This design was run with modified .lib files in place of the original ASAP7 PDK's. Gate delays, capacitances and power were changed (see the excerpt below), so these are not the results of the original ASAP7. The PDK's .lef, .gds and wire RC files are unchanged.

[config.mk]
export PLATFORM = asap7
export DESIGN_NAME = ad9364_dac_sched
export DESIGN_NICKNAME = d
export VERILOG_FILES = /design/src/rtl/ad9364_pkg.sv /design/src/rtl/ad9364_sync_fifo.sv /design/src/rtl/ad9364_dac_sched.sv
export SDC_FILE = /design/constraint.sdc
export NUM_CORES = 1
export LEC_CHECK = 0
export BUFFER_PORTS_ARGS = -buffer_cell BUFx2_ASAP7_75t_R
export CAP_MARGIN = 30
export CORE_MARGIN = 1
export CORE_UTILIZATION = 25
export CORNER = WC
export DETAILED_ROUTE_END_ITERATION = 10
export SLEW_MARGIN = 15
export SYNTH_ARGS = -nofsm -noshare
export SYNTH_HDL_FRONTEND = slang
export SYNTH_HIERARCHICAL = 1
export SYNTH_MINIMUM_KEEP_SIZE = 0
export SYNTH_SLANG_ARGS = --single-unit
export WC_NLDM_LIB_FILES = /design/modified/asap7sc7p5t_AO_RVT_SS_nldm_211120.lib /design/modified/asap7sc7p5t_INVBUF_RVT_SS_nldm_220122.lib /design/modified/asap7sc7p5t_OA_RVT_SS_nldm_211120.lib /design/modified/asap7sc7p5t_SIMPLE_RVT_SS_nldm_211120.lib /design/modified/asap7sc7p5t_SEQ_RVT_SS_nldm_220123.lib
[constraint.sdc]
# times in ps, capacitances in fF
create_clock -name clk -period 630 [get_ports clk]
set_clock_uncertainty 10 [all_clocks]
set_input_delay 63 -clock clk [delete_from_list [all_inputs] [get_ports clk]]
set_output_delay 63 -clock clk [all_outputs]
set_load 2 [all_outputs]
[src/rtl/ad9364_pkg.sv]
// Shared types and constants for the AD9364 transmit sample scheduler.
package ad9364_pkg;

    localparam int unsigned SAMPLE_W = 12;
    localparam int unsigned BUS_W    = 4 * SAMPLE_W;

    typedef enum logic [1:0] {
        SRC_FIFO = 2'd0,
        SRC_PAT  = 2'd1,
        SRC_RAMP = 2'd2,
        SRC_ZERO = 2'd3
    } src_e;

    typedef enum logic [1:0] {
        ST_IDLE  = 2'd0,
        ST_PRIME = 2'd1,
        ST_RUN   = 2'd2,
        ST_DRAIN = 2'd3
    } state_e;

    // Last slot index of a sample period: P-1 with P = 2 (1R1T) or 4 (2R2T).
    function automatic logic [1:0] slot_last(input logic r1);
        return r1 ? 2'd1 : 2'd3;
    endfunction

endpackage

[src/rtl/ad9364_sync_fifo.sv]
// Synchronous FIFO with first-word-fall-through read, occupancy count and flush.
module ad9364_sync_fifo
    import ad9364_pkg::*;
#(
    parameter int unsigned FIFO_AW = 3
) (
    input  logic               clk,
    input  logic               rstn,
    input  logic               flush,
    input  logic               wr_en,
    input  logic [BUS_W-1:0]   wr_data,
    input  logic               rd_en,
    output logic [BUS_W-1:0]   rd_data,
    output logic [FIFO_AW:0]   count,
    output logic               full,
    output logic               empty
);

    localparam int unsigned     Depth    = 2 ** FIFO_AW;
    localparam logic [FIFO_AW:0] DepthCnt = (FIFO_AW + 1)'(Depth);

    logic [BUS_W-1:0]   mem_q [Depth];
    logic [FIFO_AW-1:0] wptr_q, wptr_d;
    logic [FIFO_AW-1:0] rptr_q, rptr_d;
    logic [FIFO_AW:0]   cnt_q, cnt_d;
    logic               wr_ok, rd_ok, mem_we;
    logic [FIFO_AW-1:0] mem_waddr;

    assign full    = (cnt_q == DepthCnt);
    assign empty   = (cnt_q == '0);
    assign count   = cnt_q;
    assign rd_data = mem_q[rptr_q];

    // A write into a full FIFO is legal only when a read frees the slot in the same cycle.
    assign wr_ok = wr_en && (!full || rd_en);
    assign rd_ok = rd_en && !empty;

    always_comb begin
        wptr_d    = wptr_q;
        rptr_d    = rptr_q;
        cnt_d     = cnt_q;
        mem_we    = wr_ok;
        mem_waddr = wptr_q;
        if (flush) begin
            // Flush discards content but keeps a coincident write as the new head.
            rptr_d    = '0;
            mem_we    = wr_en;
            mem_waddr = '0;
            wptr_d    = wr_en ? FIFO_AW'(1) : '0;
            cnt_d     = wr_en ? (FIFO_AW + 1)'(1) : '0;
        end else begin
            if (wr_ok) wptr_d = wptr_q + FIFO_AW'(1);
            if (rd_ok) rptr_d = rptr_q + FIFO_AW'(1);
            unique case ({wr_ok, rd_ok})
                2'b10:   cnt_d = cnt_q + (FIFO_AW + 1)'(1);
                2'b01:   cnt_d = cnt_q - (FIFO_AW + 1)'(1);
                default: cnt_d = cnt_q;
            endcase
        end
    end

    always_ff @(posedge clk or negedge rstn) begin
        if (!rstn) begin
            wptr_q <= '0;
            rptr_q <= '0;
            cnt_q  <= '0;
        end else begin
            wptr_q <= wptr_d;
            rptr_q <= rptr_d;
            cnt_q  <= cnt_d;
        end
    end

    always_ff @(posedge clk) begin
        if (mem_we) mem_q[mem_waddr] <= wr_data;
    end

endmodule

[src/rtl/ad9364_dac_sched.sv]
// Transmit sample scheduler for the AD9364 dac_* port group: buffers upstream samples
// and issues them on a fixed 2- or 4-clock cadence from a selectable source.
module ad9364_dac_sched
    import ad9364_pkg::*;
#(
    parameter int unsigned FIFO_AW        = 3,
    parameter int unsigned PRIME_LEVEL    = 4,
    parameter bit          UNDERFLOW_ZERO = 1'b1
) (
    input  logic                clk,
    input  logic                rstn,
    input  logic                enable,
    input  logic                r1_mode,
    input  logic [1:0]          src_sel,
    input  logic [BUS_W-1:0]    pat_data,
    input  logic                s_valid,
    output logic                s_ready,
    input  logic [BUS_W-1:0]    s_data,
    output logic                dac_valid,
    output logic [SAMPLE_W-1:0] dac_data_i1,
    output logic [SAMPLE_W-1:0] dac_data_q1,
    output logic [SAMPLE_W-1:0] dac_data_i2,
    output logic [SAMPLE_W-1:0] dac_data_q2,
    output logic                dac_r1_mode,
    output logic                running,
    output logic                underflow,
    input  logic                underflow_clr,
    output logic [15:0]         underflow_cnt
);

    localparam logic [FIFO_AW:0] PrimeLvl = (FIFO_AW + 1)'(PRIME_LEVEL);

    state_e              state_q, state_d;
    logic [1:0]          slot_q, slot_d;
    logic [SAMPLE_W-1:0] ramp_q, ramp_d;
    logic                r1_q, r1_d;
    src_e                src_q, src_d;
    logic                dac_valid_q, dac_valid_d;
    logic [BUS_W-1:0]    dac_data_q, dac_data_d;
    logic                dac_r1_mode_q;
    logic                underflow_q, underflow_d;
    logic [15:0]         uf_cnt_q, uf_cnt_d;

    logic                flush, strobe, pop, push, uf_evt;
    logic [BUS_W-1:0]    fifo_rdata;
    logic [FIFO_AW:0]    fifo_count;
    logic                fifo_full, fifo_empty;
    logic [1:0]          last_slot;

    assign push      = s_valid && s_ready;
    assign s_ready   = !fifo_full;
    assign last_slot = slot_last(r1_q);

    ad9364_sync_fifo #(
        .FIFO_AW (FIFO_AW)
    ) u_fifo (
        .clk     (clk),
        .rstn    (rstn),
        .flush   (flush),
        .wr_en   (push),
        .wr_data (s_data),
        .rd_en   (pop),
        .rd_data (fifo_rdata),
        .count   (fifo_count),
        .full    (fifo_full),
        .empty   (fifo_empty)
    );

    always_comb begin
        state_d = state_q;
        slot_d  = slot_q;
        ramp_d  = ramp_q;
        r1_d    = r1_q;
        src_d   = src_q;
        flush   = 1'b0;
        strobe  = 1'b0;
        unique case (state_q)
            ST_IDLE: begin
                slot_d = '0;
                if (enable) begin
                    state_d = ST_PRIME;
                    r1_d    = r1_mode;
                    src_d   = src_e'(src_sel);
                    flush   = 1'b1;
                    ramp_d  = '0;
                end
            end
            ST_PRIME: begin
                slot_d = '0;
                if (!enable) begin
                    state_d = ST_IDLE;
                end else if (src_q != SRC_FIFO || fifo_count >= PrimeLvl) begin
                    state_d = ST_RUN;
                end
            end
            ST_RUN: begin
                strobe = (slot_q == 2'd0);
                slot_d = (slot_q == last_slot) ? 2'd0 : slot_q + 2'd1;
                // Stopping on the last slot already completes the period.
                if (!enable) state_d = (slot_q == last_slot) ? ST_IDLE : ST_DRAIN;
            end
            ST_DRAIN: begin
                if (slot_q == last_slot) begin
                    state_d = ST_IDLE;
                    slot_d  = '0;
                end else begin
                    slot_d = slot_q + 2'd1;
                end
            end
            default: state_d = ST_IDLE;
        endcase
        if (strobe && src_q == SRC_RAMP) ramp_d = ramp_q + SAMPLE_W'(1);
    end

    always_comb begin
        dac_valid_d = strobe;
        dac_data_d  = dac_data_q;
        pop         = strobe && (src_q == SRC_FIFO) && !fifo_empty;
        uf_evt      = strobe && (src_q == SRC_FIFO) && fifo_empty;
        if (strobe) begin
            unique case (src_q)
                SRC_FIFO: begin
                    if (!fifo_empty)         dac_data_d = fifo_rdata;
                    else if (UNDERFLOW_ZERO) dac_data_d = '0;
                end
                SRC_PAT:  dac_data_d = pat_data;
                SRC_RAMP: dac_data_d = {~ramp_q, ramp_q, ~ramp_q, ramp_q};
                default:  dac_data_d = '0;
            endcase
        end
    end

    // A clear coinciding with a new underflow loses: the new event is recorded.
    always_comb begin
        underflow_d = underflow_q;
        uf_cnt_d    = uf_cnt_q;
        if (underflow_clr) begin
            underflow_d = 1'b0;
            uf_cnt_d    = '0;
        end
        if (uf_evt) begin
            underflow_d = 1'b1;
            if (underflow_clr)              uf_cnt_d = 16'd1;
            else if (uf_cnt_q != 16'hFFFF)  uf_cnt_d = uf_cnt_q + 16'd1;
        end
    end

    always_ff @(posedge clk or negedge rstn) begin
        if (!rstn) begin
            state_q       <= ST_IDLE;
            slot_q        <= '0;
            ramp_q        <= '0;
            r1_q          <= 1'b1;
            src_q         <= SRC_FIFO;
            dac_valid_q   <= 1'b0;
            dac_data_q    <= '0;
            dac_r1_mode_q <= 1'b1;
            underflow_q   <= 1'b0;
            uf_cnt_q      <= '0;
        end else begin
            state_q       <= state_d;
            slot_q        <= slot_d;
            ramp_q        <= ramp_d;
            r1_q          <= r1_d;
            src_q         <= src_d;
            dac_valid_q   <= dac_valid_d;
            dac_data_q    <= dac_data_d;
            dac_r1_mode_q <= r1_q;
            underflow_q   <= underflow_d;
            uf_cnt_q      <= uf_cnt_d;
        end
    end

    assign dac_valid     = dac_valid_q;
    assign dac_data_i1   = dac_data_q[SAMPLE_W-1:0];
    assign dac_data_q1   = dac_data_q[2*SAMPLE_W-1:SAMPLE_W];
    assign dac_data_i2   = dac_data_q[3*SAMPLE_W-1:2*SAMPLE_W];
    assign dac_data_q2   = dac_data_q[4*SAMPLE_W-1:3*SAMPLE_W];
    assign dac_r1_mode   = dac_r1_mode_q;
    assign running       = (state_q == ST_RUN);
    assign underflow     = underflow_q;
    assign underflow_cnt = uf_cnt_q;

endmodule

[asap7_excerpts/config.mk]
# Excerpt of asap7/config.mk
# The design's config.mk overrides what is set with ?=.
export DONT_USE_CELLS          = *x1p*_ASAP7* *xp*_ASAP7*
export DONT_USE_CELLS          += SDF* ICG*
export PLACE_DENSITY ?= 0.60
export MIN_ROUTING_LAYER       ?= M2
export MIN_CLK_ROUTING_LAYER   ?= M4
export MAX_ROUTING_LAYER       ?= M7
[asap7_excerpts/tech.lef]
# Excerpt of asap7/lef/asap7_tech_1x_201209.lef
LAYER M2
  TYPE ROUTING ;
  DIRECTION HORIZONTAL ;
  WIDTH 0.018 ;
  PITCH 0.045 0.036 ;
END M2
LAYER M3
  TYPE ROUTING ;
  DIRECTION VERTICAL ;
  PITCH 0.036 ;
  WIDTH 0.018 ;
END M3
LAYER M4
  TYPE ROUTING ;
  DIRECTION HORIZONTAL ;
  PITCH 0.048 ;
  WIDTH 0.024 ;
END M4
LAYER M5
  TYPE ROUTING ;
  DIRECTION VERTICAL ;
  PITCH 0.048 ;
  WIDTH 0.024 ;
END M5
LAYER M6
  TYPE ROUTING ;
  DIRECTION HORIZONTAL ;
  PITCH 0.064 ;
  WIDTH 0.032 ;
END M6
LAYER M7
  TYPE ROUTING ;
  DIRECTION VERTICAL ;
  PITCH 0.064 ;
  WIDTH 0.032 ;
  TYPE ROUTING ;
  DIRECTION VERTICAL ;
END M7
# Excerpt of asap7/lef/asap7sc7p5t_28_R_1x_220121a.lef
SITE asap7sc7p5t
  CLASS CORE ;
  SIZE 0.054 BY 0.270 ;
END asap7sc7p5t
[asap7_excerpts/setRC.tcl]
# Excerpt of asap7/setRC.tcl
# kohm/um and fF/um, for estimates until the routed wires are extracted.
set_layer_rc -layer M2 -resistance 4.62311E-02 -capacitance 1.84542E-01
set_layer_rc -layer M3 -resistance 3.63251E-02 -capacitance 1.53955E-01
set_layer_rc -layer M4 -resistance 2.03083E-02 -capacitance 1.89434E-01
set_layer_rc -layer M5 -resistance 1.93005E-02 -capacitance 1.71593E-01
set_layer_rc -layer M6 -resistance 1.18619E-02 -capacitance 1.76146E-01
set_layer_rc -layer M7 -resistance 1.25311E-02 -capacitance 1.47030E-01
set_wire_rc -signal -resistance 3.23151E-02 -capacitance 1.73323E-01
set_wire_rc -clock -resistance 5.13971E-02 -capacitance 1.44549E-01
[asap7_excerpts/modified/cells.lib]
/* modified .lib (not the original values) */
/* Excerpt of the modified library that the flow read. Cells: for some kinds of gate, the type with
   the most total area after synthesis. Some cells of the worst setup path after layout are
   included. Some of that path's arcs have their delay table, with only the index points near the
   path's slews and loads. Where several tables fit an arc's edges, the slowest sets its delay;
   tables that set no delay on this path are left out. Further tables are examples, with their first
   few index points only. Units and nominal conditions, the same in each file, are given once.
   Everything else is left out. */
/* /design/modified/asap7sc7p5t_AO_RVT_SS_nldm_211120.lib (modified) */
library (asap7sc7p5t_AO_RVT_SS_nldm_211120) {
  delay_model : table_lookup;
  capacitive_load_unit (1,ff);
  leakage_power_unit : "1pW";
  time_unit : "1ps";
  voltage_unit : "1V";
  nom_voltage : 0.63;
  lu_table_template (delay_template_7x7_x1) {
    variable_1 : input_net_transition;
    variable_2 : total_output_net_capacitance;
  }
  power_lut_template (power_template_7x7_x1) {
    variable_1 : input_transition_time;
    variable_2 : total_output_net_capacitance;
  }
  cell (AO21x1_ASAP7_75t_R) {
    area : 0.08748;
    leakage_power () {
      value : 1962.55;
    }
    pin (Y) {
      direction : output;
      function : "(A1 * A2) + (B)";
      max_capacitance : 46.08;
      internal_power () {
        related_pin : "B";
        when : "(!A1 * !A2)";
        rise_power (power_template_7x7_x1) {
          index_1 ("5, 10, 20");
          index_2 ("0.72, 1.44");
          values ( \
            "0.0627512, 0.0648098", \
            "0.0609335, 0.0630717", \
            "0.0575915, 0.0594834" \
          );
        }
      }
    }
    pin (A1) {
      direction : input;
      capacitance : 0.509361;
    }
    pin (A2) {
      direction : input;
      capacitance : 0.522969;
    }
    pin (B) {
      direction : input;
      capacitance : 0.52385;
    }
  }
  cell (AOI21x1_ASAP7_75t_R) {
    area : 0.11664;
    pin (Y) {
      direction : output;
      function : "(!A1 * !B) + (!A2 * !B)";
      max_capacitance : 23.04;
      timing () {
        related_pin : "A1";
        timing_sense : negative_unate;
        timing_type : combinational;
        cell_rise (delay_template_7x7_x1) {
          index_1 ("160, 320");
          index_2 ("0.36, 0.72");
          values ( \
            "25.7255, 30.772", \
            "31.9057, 38.2429" \
          );
        }
      }
    }
    pin (A1) {
      direction : input;
      capacitance : 1.01916;
    }
    pin (A2) {
      direction : input;
      capacitance : 0.876498;
    }
    pin (B) {
      direction : input;
      capacitance : 1.05569;
    }
  }
}
/* /design/modified/asap7sc7p5t_INVBUF_RVT_SS_nldm_220122.lib (modified) */
library (asap7sc7p5t_INVBUF_RVT_SS_nldm_211120) {
  lu_table_template (delay_template_7x7_x1) {
    variable_1 : input_net_transition;
    variable_2 : total_output_net_capacitance;
  }
  cell (BUFx2_ASAP7_75t_R) {
    area : 0.0729;
    leakage_power () {
      value : 1678.45;
    }
    pin (Y) {
      direction : output;
      function : "A";
      max_capacitance : 92.16;
      timing () {
        related_pin : "A";
        timing_sense : positive_unate;
        timing_type : combinational;
        cell_rise (delay_template_7x7_x1) {
          index_1 ("10, 20");
          index_2 ("1.44, 2.88");
          values ( \
            "27.3564, 32.8906", \
            "31.0929, 36.5772" \
          );
        }
        cell_fall (delay_template_7x7_x1) {
          index_1 ("10, 20, 40");
          index_2 ("2.88, 5.76, 11.52");
          values ( \
            "35.3334, 43.5606, 58.6161", \
            "39.1113, 47.3275, 62.4096", \
            "46.4313, 54.6149, 69.5405" \
          );
        }
      }
    }
    pin (A) {
      direction : input;
      capacitance : 0.66858;
    }
  }
  cell (INVx1_ASAP7_75t_R) {
    area : 0.04374;
    leakage_power () {
      value : 417.223;
    }
    pin (Y) {
      direction : output;
      function : "!A";
      max_capacitance : 46.08;
      timing () {
        related_pin : "A";
        timing_sense : negative_unate;
        timing_type : combinational;
        cell_fall (delay_template_7x7_x1) {
          index_1 ("20, 40");
          index_2 ("0.72, 1.44, 2.88");
          values ( \
            "8.39242, 10.8758, 15.283", \
            "11.3166, 14.8261, 20.1122" \
          );
        }
      }
    }
    pin (A) {
      direction : input;
      capacitance : 0.561403;
    }
  }
}
/* /design/modified/asap7sc7p5t_OA_RVT_SS_nldm_211120.lib (modified) */
library (asap7sc7p5t_OA_RVT_SS_nldm_211120) {
  lu_table_template (delay_template_7x7_x1) {
    variable_1 : input_net_transition;
    variable_2 : total_output_net_capacitance;
  }
  cell (OA211x2_ASAP7_75t_R) {
    area : 0.11664;
    leakage_power () {
      value : 2648.77;
    }
    pin (Y) {
      direction : output;
      function : "(A1 * B * C) + (A2 * B * C)";
      max_capacitance : 92.16;
      timing () {
        related_pin : "C";
        timing_sense : positive_unate;
        timing_type : combinational;
        when : "(A1 * !A2 * B)";
        cell_fall (delay_template_7x7_x1) {
          index_1 ("40, 80");
          index_2 ("5.76, 11.52, 23.04");
          values ( \
            "65.3652, 78.3533, 101.429", \
            "77.3486, 90.3302, 113.41" \
          );
        }
      }
    }
    pin (A1) {
      direction : input;
      capacitance : 0.533971;
    }
    pin (A2) {
      direction : input;
      capacitance : 0.568056;
    }
    pin (B) {
      direction : input;
      capacitance : 0.430632;
    }
    pin (C) {
      direction : input;
      capacitance : 0.442684;
    }
  }
}
/* /design/modified/asap7sc7p5t_SIMPLE_RVT_SS_nldm_211120.lib (modified) */
library (asap7sc7p5t_SIMPLE_RVT_SS_nldm_211120) {
  lu_table_template (delay_template_7x7_x1) {
    variable_1 : input_net_transition;
    variable_2 : total_output_net_capacitance;
  }
  power_lut_template (power_template_7x7_x1) {
    variable_1 : input_transition_time;
    variable_2 : total_output_net_capacitance;
  }
  cell (AND2x2_ASAP7_75t_R) {
    area : 0.08748;
    pin (Y) {
      direction : output;
      function : "(A * B)";
      max_capacitance : 92.16;
      timing () {
        related_pin : "B";
        timing_sense : positive_unate;
        timing_type : combinational;
        cell_fall (delay_template_7x7_x1) {
          index_1 ("10, 20");
          index_2 ("5.76, 11.52");
          values ( \
            "38.945, 52.1563", \
            "42.2128, 55.4278" \
          );
        }
      }
    }
    pin (A) {
      direction : input;
      capacitance : 0.443021;
    }
    pin (B) {
      direction : input;
      capacitance : 0.485484;
    }
  }
  cell (AND3x1_ASAP7_75t_R) {
    area : 0.08748;
    leakage_power () {
      value : 980.07;
    }
    pin (Y) {
      direction : output;
      function : "(A * B * C)";
      max_capacitance : 46.08;
    }
    pin (A) {
      direction : input;
      capacitance : 0.543181;
    }
    pin (B) {
      direction : input;
      capacitance : 0.506022;
    }
    pin (C) {
      direction : input;
      capacitance : 0.50524;
    }
  }
  cell (FAx1_ASAP7_75t_R) {
    area : 0.20412;
    leakage_power () {
      value : 2213.03;
    }
    pin (CON) {
      direction : output;
      function : "(!A * !B) + (!A * !CI) + (!B * !CI)";
      max_capacitance : 46.08;
      timing () {
        related_pin : "A";
        timing_sense : negative_unate;
        timing_type : combinational;
        cell_rise (delay_template_7x7_x1) {
          index_1 ("5, 10, 20");
          index_2 ("0.72, 1.44, 2.88");
          values ( \
            "21.4778, 28.3488, 41.9753", \
            "22.7324, 29.6244, 43.2836", \
            "24.9485, 31.865, 45.5113" \
          );
        }
      }
    }
    pin (SN) {
      direction : output;
      function : "(A * B * !CI) + (A * !B * CI) + (!A * B * CI) + (!A * !B * !CI)";
      max_capacitance : 46.08;
    }
    pin (A) {
      direction : input;
      capacitance : 2.21947;
    }
    pin (B) {
      direction : input;
      capacitance : 2.4285;
    }
    pin (CI) {
      direction : input;
      capacitance : 1.84285;
    }
  }
  cell (NAND2x1_ASAP7_75t_R) {
    area : 0.08748;
    leakage_power () {
      value : 775.124;
    }
    pin (Y) {
      direction : output;
      function : "(!A) + (!B)";
      max_capacitance : 46.08;
      timing () {
        related_pin : "A";
        timing_sense : negative_unate;
        timing_type : combinational;
        cell_rise (delay_template_7x7_x1) {
          index_1 ("5, 10, 20");
          index_2 ("0.72, 1.44, 2.88");
          values ( \
            "12.9827, 17.0994, 25.1592", \
            "14.4088, 18.5608, 26.6541", \
            "17.4771, 21.6039, 29.6974" \
          );
        }
      }
    }
    pin (A) {
      direction : input;
      capacitance : 0.82316;
    }
    pin (B) {
      direction : input;
      capacitance : 0.822755;
    }
  }
  cell (NOR2x1_ASAP7_75t_R) {
    area : 0.08748;
    leakage_power () {
      value : 1163.18;
    }
    pin (Y) {
      direction : output;
      function : "(!A * !B)";
      max_capacitance : 46.08;
      timing () {
        related_pin : "A";
        timing_sense : negative_unate;
        timing_type : combinational;
        cell_rise (delay_template_7x7_x1) {
          index_1 ("5, 10, 20");
          index_2 ("0.72, 1.44");
          values ( \
            "13.6658, 18.2229", \
            "15.2653, 19.8562", \
            "18.0342, 22.6594" \
          );
        }
      }
      internal_power () {
        related_pin : "B";
        rise_power (power_template_7x7_x1) {
          index_1 ("5, 10");
          index_2 ("0.72, 1.44, 2.88");
          values ( \
            "0.146832, 0.148969, 0.150142", \
            "0.142895, 0.145458, 0.147602" \
          );
        }
      }
    }
    pin (A) {
      direction : input;
      capacitance : 1.04363;
    }
    pin (B) {
      direction : input;
      capacitance : 1.06078;
    }
  }
  cell (OR3x1_ASAP7_75t_R) {
    area : 0.08748;
    leakage_power () {
      value : 1273.84;
    }
    pin (Y) {
      direction : output;
      function : "(A) + (B) + (C)";
      max_capacitance : 46.08;
      timing () {
        related_pin : "A";
        timing_sense : positive_unate;
        timing_type : combinational;
        cell_rise (delay_template_7x7_x1) {
          index_1 ("5, 10, 20");
          index_2 ("0.72, 1.44");
          values ( \
            "12.3205, 15.4417", \
            "13.4374, 16.574", \
            "15.6649, 18.7848" \
          );
        }
      }
    }
    pin (A) {
      direction : input;
      capacitance : 0.554671;
    }
    pin (B) {
      direction : input;
      capacitance : 0.516012;
    }
    pin (C) {
      direction : input;
      capacitance : 0.516538;
    }
  }
  cell (TIEHIx1_ASAP7_75t_R) {
    area : 0.04374;
    leakage_power () {
      value : 0.86896;
    }
    pin (H) {
      direction : output;
      function : "1";
    }
  }
  cell (XNOR2x2_ASAP7_75t_R) {
    area : 0.16038;
    leakage_power () {
      value : 3640.76;
    }
    pin (Y) {
      direction : output;
      function : "(A * B) + (!A * !B)";
      max_capacitance : 92.16;
      timing () {
        related_pin : "A";
        timing_sense : positive_unate;
        timing_type : combinational;
        when : "B";
        cell_rise (delay_template_7x7_x1) {
          index_1 ("5, 10, 20");
          index_2 ("1.44, 2.88");
          values ( \
            "21.5914, 25.576", \
            "22.4874, 26.4735", \
            "24.2535, 28.2323" \
          );
        }
      }
    }
    pin (A) {
      direction : input;
      capacitance : 0.965344;
    }
    pin (B) {
      direction : input;
      capacitance : 0.918906;
    }
  }
}
/* /design/modified/asap7sc7p5t_SEQ_RVT_SS_nldm_220123.lib (modified) */
library (asap7sc7p5t_SEQ_RVT_SS_nldm_220123) {
  lu_table_template (delay_template_7x7) {
    variable_1 : input_net_transition;
    variable_2 : total_output_net_capacitance;
  }
  power_lut_template (passive_power_template_7x1) {
    variable_1 : input_transition_time;
  }
  cell (DFFASRHQNx1_ASAP7_75t_R) {
    area : 0.37908;
    pin (QN) {
      direction : output;
      function : "IQN";
      max_capacitance : 46.08;
      timing () {
        related_pin : "CLK";
        timing_sense : non_unate;
        timing_type : rising_edge;
        cell_fall (delay_template_7x7) {
          index_1 ("10, 20, 40");
          index_2 ("0.72, 1.44");
          values ( \
            "72.3161, 80.5654", \
            "75.5735, 83.8021", \
            "81.6502, 89.8779" \
          );
        }
      }
    }
    pin (CLK) {
      direction : input;
      capacitance : 0.438322;
    }
    pin (D) {
      direction : input;
      capacitance : 0.533089;
    }
    pin (RESETN) {
      direction : input;
      capacitance : 0.711065;
    }
    pin (SETN) {
      direction : input;
      capacitance : 1.03667;
    }
    ff (IQN,IQNN) {
      clear : "!SETN";
      clocked_on : "CLK";
      next_state : "!D";
      preset : "!RESETN";
    }
  }
  cell (DFFHQNx1_ASAP7_75t_R) {
    area : 0.2916;
    leakage_power () {
      value : 1951.91;
    }
    pin (QN) {
      direction : output;
      function : "IQN";
      max_capacitance : 46.08;
    }
    pin (CLK) {
      direction : input;
      capacitance : 0.451104;
      internal_power () {
        when : "(!D * !QN)";
        fall_power (passive_power_template_7x1) {
          index_1 ("5, 10");
          values ( \
            "0.52351, 0.521071" \
          );
        }
      }
    }
    pin (D) {
      direction : input;
      capacitance : 0.529973;
    }
    ff (IQN,IQNN) {
      clocked_on : "CLK";
      next_state : "!D";
    }
  }
}
(results with the modified .lib)
; ---- The excerpt's cells in the synthesized netlist
[synth_cells_by_type]
columns = cell, count, total_area_um2
row1 = DFFHQNx1, 384, 111.974
row2 = AO21x1, 498, 43.565
row3 = DFFASRHQNx1, 96, 36.392
row4 = NOR2x1, 215, 18.808
row5 = OA211x2, 152, 17.729
row6 = AOI21x1, 147, 17.146
row7 = INVx1, 385, 16.840
row8 = NAND2x1, 159, 13.909
row9 = BUFx2, 181, 13.195
row10 = AND3x1, 116, 10.148
row11 = OR3x1, 69, 6.036
row12 = AND2x2, 18, 1.575
row13 = XNOR2x2, 5, 0.802
row14 = FAx1, 1, 0.204
row15 = TIEHIx1, 2, 0.087
row16 = types not in the excerpt (27), 324, 37.077
row17 = all cells, 2752, 345.488

; ---- Slew, load and delay along the final worst setup path
; Extracted parasitics: loads include the wires, and delays are computed at the effective capacitance, not at the whole load.
[layout_path_start]
path_type = register -> register
launch_clk_at_ps = 155.2
[layout_arcs]
columns = cell, pins, edges, wire_delay_in_ps, input_slew_ps, fanout, load_fF, arc_delay_ps, t_out_ps
row1 = DFFASRHQNx1, CLK to QN, rise to fall, 0.0, 28.6, 2, 1.32, 85.1, 240.2
row2 = BUFx2, A to Y, fall to fall, 0.1, 37.7, 7, 5.58, 53.0, 293.3
row3 = INVx1, A to Y, fall to rise, 0.3, 37.6, 4, 2.95, 22.9, 316.5
row4 = AND4x1, A to Y, rise to rise, 0.2, 31.8, 1, 0.65, 41.3, 357.9
row5 = INVx1, A to Y, rise to fall, 0.0, 20.4, 2, 1.26, 10.3, 368.3
row6 = AND2x2, B to Y, fall to fall, 0.1, 11.1, 11, 8.23, 44.2, 412.5
row7 = OA211x2, C to Y, fall to fall, 1.6, 46.9, 16, 16.33, 85.3, 499.4
row8 = BUFx8, A to Y, fall to fall, 4.8, 85.4, 75, 65.63, 84.4, 588.6
row9 = AOI21x1, A1 to Y, fall to rise, 63.9, 222.5, 1, 0.63, 32.3, 684.7
row10 = AO21x1, B to Y, rise to rise, 0.0, 47.9, 1, 0.71, 30.6, 715.3
row11 = BUFx2, A to Y, rise to rise, 0.1, 19.3, 1, 0.64, 27.8, 743.2
[layout_path_end]
t_arrival_ps = 743.2
required_time_ps = 756.1
setup_slack_ps = 12.8

(results with the modified .lib)
==> results by group <==
Routing
  – M3 WL: 4132 microns
  – Initial detailed-routing violation count: 644
  – Final WL: ~8900 microns
  – WL M4: between 700 and 800 microns
  – Wire length on M2: around 3800 microns
  – Routed vias/inst: roughly 7.2
  – Vias: between 20000 and 30000
  – Antenna-violating nets left: 0
  – Average routed wire per standard cell: between 2 and 3 microns
  – Drt first pass iters: 4
  – Residual DRC count: 0

Yosys
  – Syn Area/Cell: 0.1255 sq um
  – Synth warn: 33
  – Predominant post-synthesis flop cell: DFFHQNx1
  – Async set-reset flop share out of synthesis: 0.2000
  – Synth Register Bits: 480
  – Synthesized area: about 350 sq um
  – Sequential fraction of the synthesis area: 0.4294
  – Synth unique cells: between 40 and 50
  – Syn Inst Count: between 2000 and 3000

CTS
  – Clk root buf: BUFx8
  – CTS tree: built
  – CTS Sinks: 480
  – Worst-Skew Late Latency: ~160 ps
  – Setup bufs post-CTS: 0
  – Clk pin slew, worst setup/hold paths: slightly above 30 ps
  – Num CTS Buffers: 24
  – Clock Path Buffers: 3
  – H-tree depth: 1

STA
  – Setup TNS: 0 ps
  – Tcrit/Tclk final: 0.9796
  – Hold Fails Final Rpt: 0
  – Worst setup margin: between 10 and 15 ps
  – RSZ-0062 raised after global routing: no
  – Worst Max-Slew Pin Slew: around 250 ps
  – Final Setup Violations: 0
  – Tmin final: a little over 600 ps
  – Fmax: around 1.6 GHz
  – Max Transition Viols Final: 0
  – Slew headroom: 0.2060

Worst setup path
  – Arr. time, crit path: 743 ps
  – Buffer and inverter count on the worst path: 5
  – Crit end category: register
  – Crit path max fanout: 75
  – Critical Path RT: between 700 and 800 ps
  – CP startpoint kind: register
  – Crit-path slowest cell: OA211x2
  – Cell breakdown of the critical path: BUFx2 > INVx1 > AND4x1 > INVx1 > AND2x2 > OA211x2 > BUFx8 > AOI21x1 > AO21x1 > BUFx2
  – WS Path Type: register to register
  – Worst path max stage delay: 85 ps
  – Top Family by Delay on Critical Path: buffers and inverters

Floorplan
  – Die H: about 39 microns
  – Die Wd: just under 40 microns
  – Rows: around 140
  – CORE AREA: 1372 sq um
  – I/O Pins: 173
  – Die area: approximately 1500 sq um
  – Effective utilization at floorplan: 0.2518

Place
  – Placement Setup Slack: between 60 and 70 ps
  – Placed wire-length estimate: around 5900 microns
  – PortBufs: 172
  – Placement-stage cell area: about 360 sq um
  – Placer congestion estimate: about 0.56

Layout
  – Final Cell Area: roughly 390 sq um
  – Register area: 148.4 sq um
  – Post-Route Utilization: 0.2843
  – Fraction of layout cells with a size suffix above 1: 0.2848
  – Filler cells: about 6200
  – Layout area overhead: 12.92%
  – Multi-input logic area: roughly 160 sq um
  – Nets: approximately 3200
  – Diode count: 0

Min path
  – Worst Hold Class: input port to register

Global route
  – Vias in the first global route: about 22000
  – GRT Total Usage: 0.06671
  – Pin count of the biggest net entering global routing: ~140
  – First-pass GRT wire length: 12990 microns
  – Grt total ovfl: 0

Status
  – Status: complete, no violations

Flow run
  – Max Cap Violations: 0

Power
  – Max IR drop VDD: 0.003547 V
  – Pwr Density: roughly 11000 nW/um^2
  – Leak Pwr: 3672 nW
sequential cells by signal (all words and copies together), names as in the netlist:
| name | count |
|---|---|
| dac_data_q | 48 |
| dac_r1_mode | 1 |
| dac_valid | 1 |
| r1_q | 1 |
| ramp_q | 12 |
| slot_q | 2 |
| src_q | 2 |
| state_q | 2 |
| u_fifo/count | 4 |
| u_fifo/mem_q | 384 |
| u_fifo/rptr_q | 3 |
| u_fifo/wptr_q | 3 |
| underflow | 1 |
| underflow_cnt | 16 |
worst reg2reg max path, stage delays in order, from the launching register on:
cell	delay (ps)
DFFASRHQNx1	85
BUFx2	53
INVx1	23
AND4x1	41
INVx1	10
AND2x2	44
OA211x2	87
BUFx8	89
AOI21x1	96
AO21x1	31
BUFx2	28
what timing repair did:
action,4_1_cts,5_1_grt
hold buffers,239,2
setup endpoints to repair,0,7
hold endpoints to repair,502,6
cells in the final DEF, fill, tap and decap left out, types with 6 or more instances in the layout:
cell type and instances:
BUFx16f 22, INVx1 383, AND3x1 116, DFFHQNx1 384
TIEHIx1 96, OR2x2 54, BUFx6f 12, OR3x1 69
BUFx3 15, NOR2x1 215, OAI21x1 14, AO21x1 498
NAND2x1 159, OA211x2 152, BUFx2 427, AO221x1 25
AO222x2 24, OA21x2 112, AOI21x1 147, BUFx10 6
AND2x2 18, OR4x1 15, BUFx8 6, DFFASRHQNx1 96
cell families after synthesis:
logic type                 after synthesis  synth area share
xor gates and xnor gates                 6          0.002785
and+or+nand+nor                        663            0.1710
adders and majority gates                1         0.0005908
other                                    2         0.0002532
AOI/OAI and AO/OA                      989            0.2964
DFF                                    480            0.4294
buffers and inverters                  611           0.09951
path summary, 6_finish.rpt:
kind | slack (ps) | cells past startpoint | to | from
worst max register to register | 13 | 10 | u_fifo/mem_q[3][47]$_DFFE_PP_ | u_fifo/count[3]$_DFFE_PN0P_
worst max-delay path | 13 | 10 | u_fifo/mem_q[3][47]$_DFFE_PP_ | u_fifo/count[3]$_DFFE_PN0P_
min in group asynchronous | 15 | 5 | dac_data_q[14]$_DFFE_PN0P_ | rstn
max in group asynchronous | 505 | 5 | dac_r1_mode$_DFF_PN1_ | rstn
worst min register to register | 70 | 1 | dac_r1_mode$_DFF_PN1_ | r1_q$_DFFE_PN1P_
worst min-delay path | 3 | 5 | dac_data_q[32]$_DFFE_PN0P_ | pat_data[32]
synthesized netlist by cell type (7+ instances only):
master       number  share of area
AO222x2          24          0.012
OA211x2         152          0.051
DFFASRHQNx1      96           0.11
BUFx2           181          0.038
OA21x2          112          0.033
BUFx6f            7         0.0030
AO221x1          25          0.011
BUFx3            34         0.0086
AND3x1          116          0.029
DFFHQNx1        384           0.32
AO21x1          498           0.13
NOR2x1          215          0.054
OR4x1            15         0.0044
OAI21x1          14         0.0047
OR3x1            69          0.017
OR2x2            54          0.014
AND2x2           18         0.0046
INVx1           385          0.049
AOI21x1         147          0.050
NAND2x1         159          0.040
report_power, final:
group	internal, mW	switching, mW
logic	0.984	0.950
clock network	0.223	0.269
registers	1.54	0.240
layout make-up:
| cell class | instances | share of cell area |
|---|---|---|
| well taps | 343 | 0.02564 |
| multi-input cells | 1659 | 0.4169 |
| clock buffers | 30 | 0.02141 |
| clock inverters | 14 | 0.005755 |
| tie cells | 96 | 0.01076 |
| inverters | 387 | 0.04354 |
| repair buffers | 470 | 0.09567 |
| flip-flops and latches | 480 | 0.3803 |
layer usage:
layer | track usage | share of wire | vias up
M7 | 0 | 0 | -
M6 | 0 | 0 | 0
M5 | 0.01160 | 0.026 | 0
M4 | 0.01144 | 0.081 | 133
M3 | 0.1320 | 0.47 | 1225
M2 | 0.1696 | 0.43 | 13870
M1 | - | - | 9824
per-stage QoR:
| stage | instances | hold WS, ps | power (mW) |
|---|---|---|---|
| floorplan | 2846 | 15.30 | 3.441 |
| global placement | 3194 | 69.42 | 3.688 |
| detailed placement | 3194 | 72.49 | 3.701 |
| CTS | 3477 | 0.4785 | 4.213 |
| global route | 3479 | 0.09201 | 4.356 |
| finish | 3479 | 3.455 | 4.209 |
No activity file was read; power rests on OpenSTA's default activity.
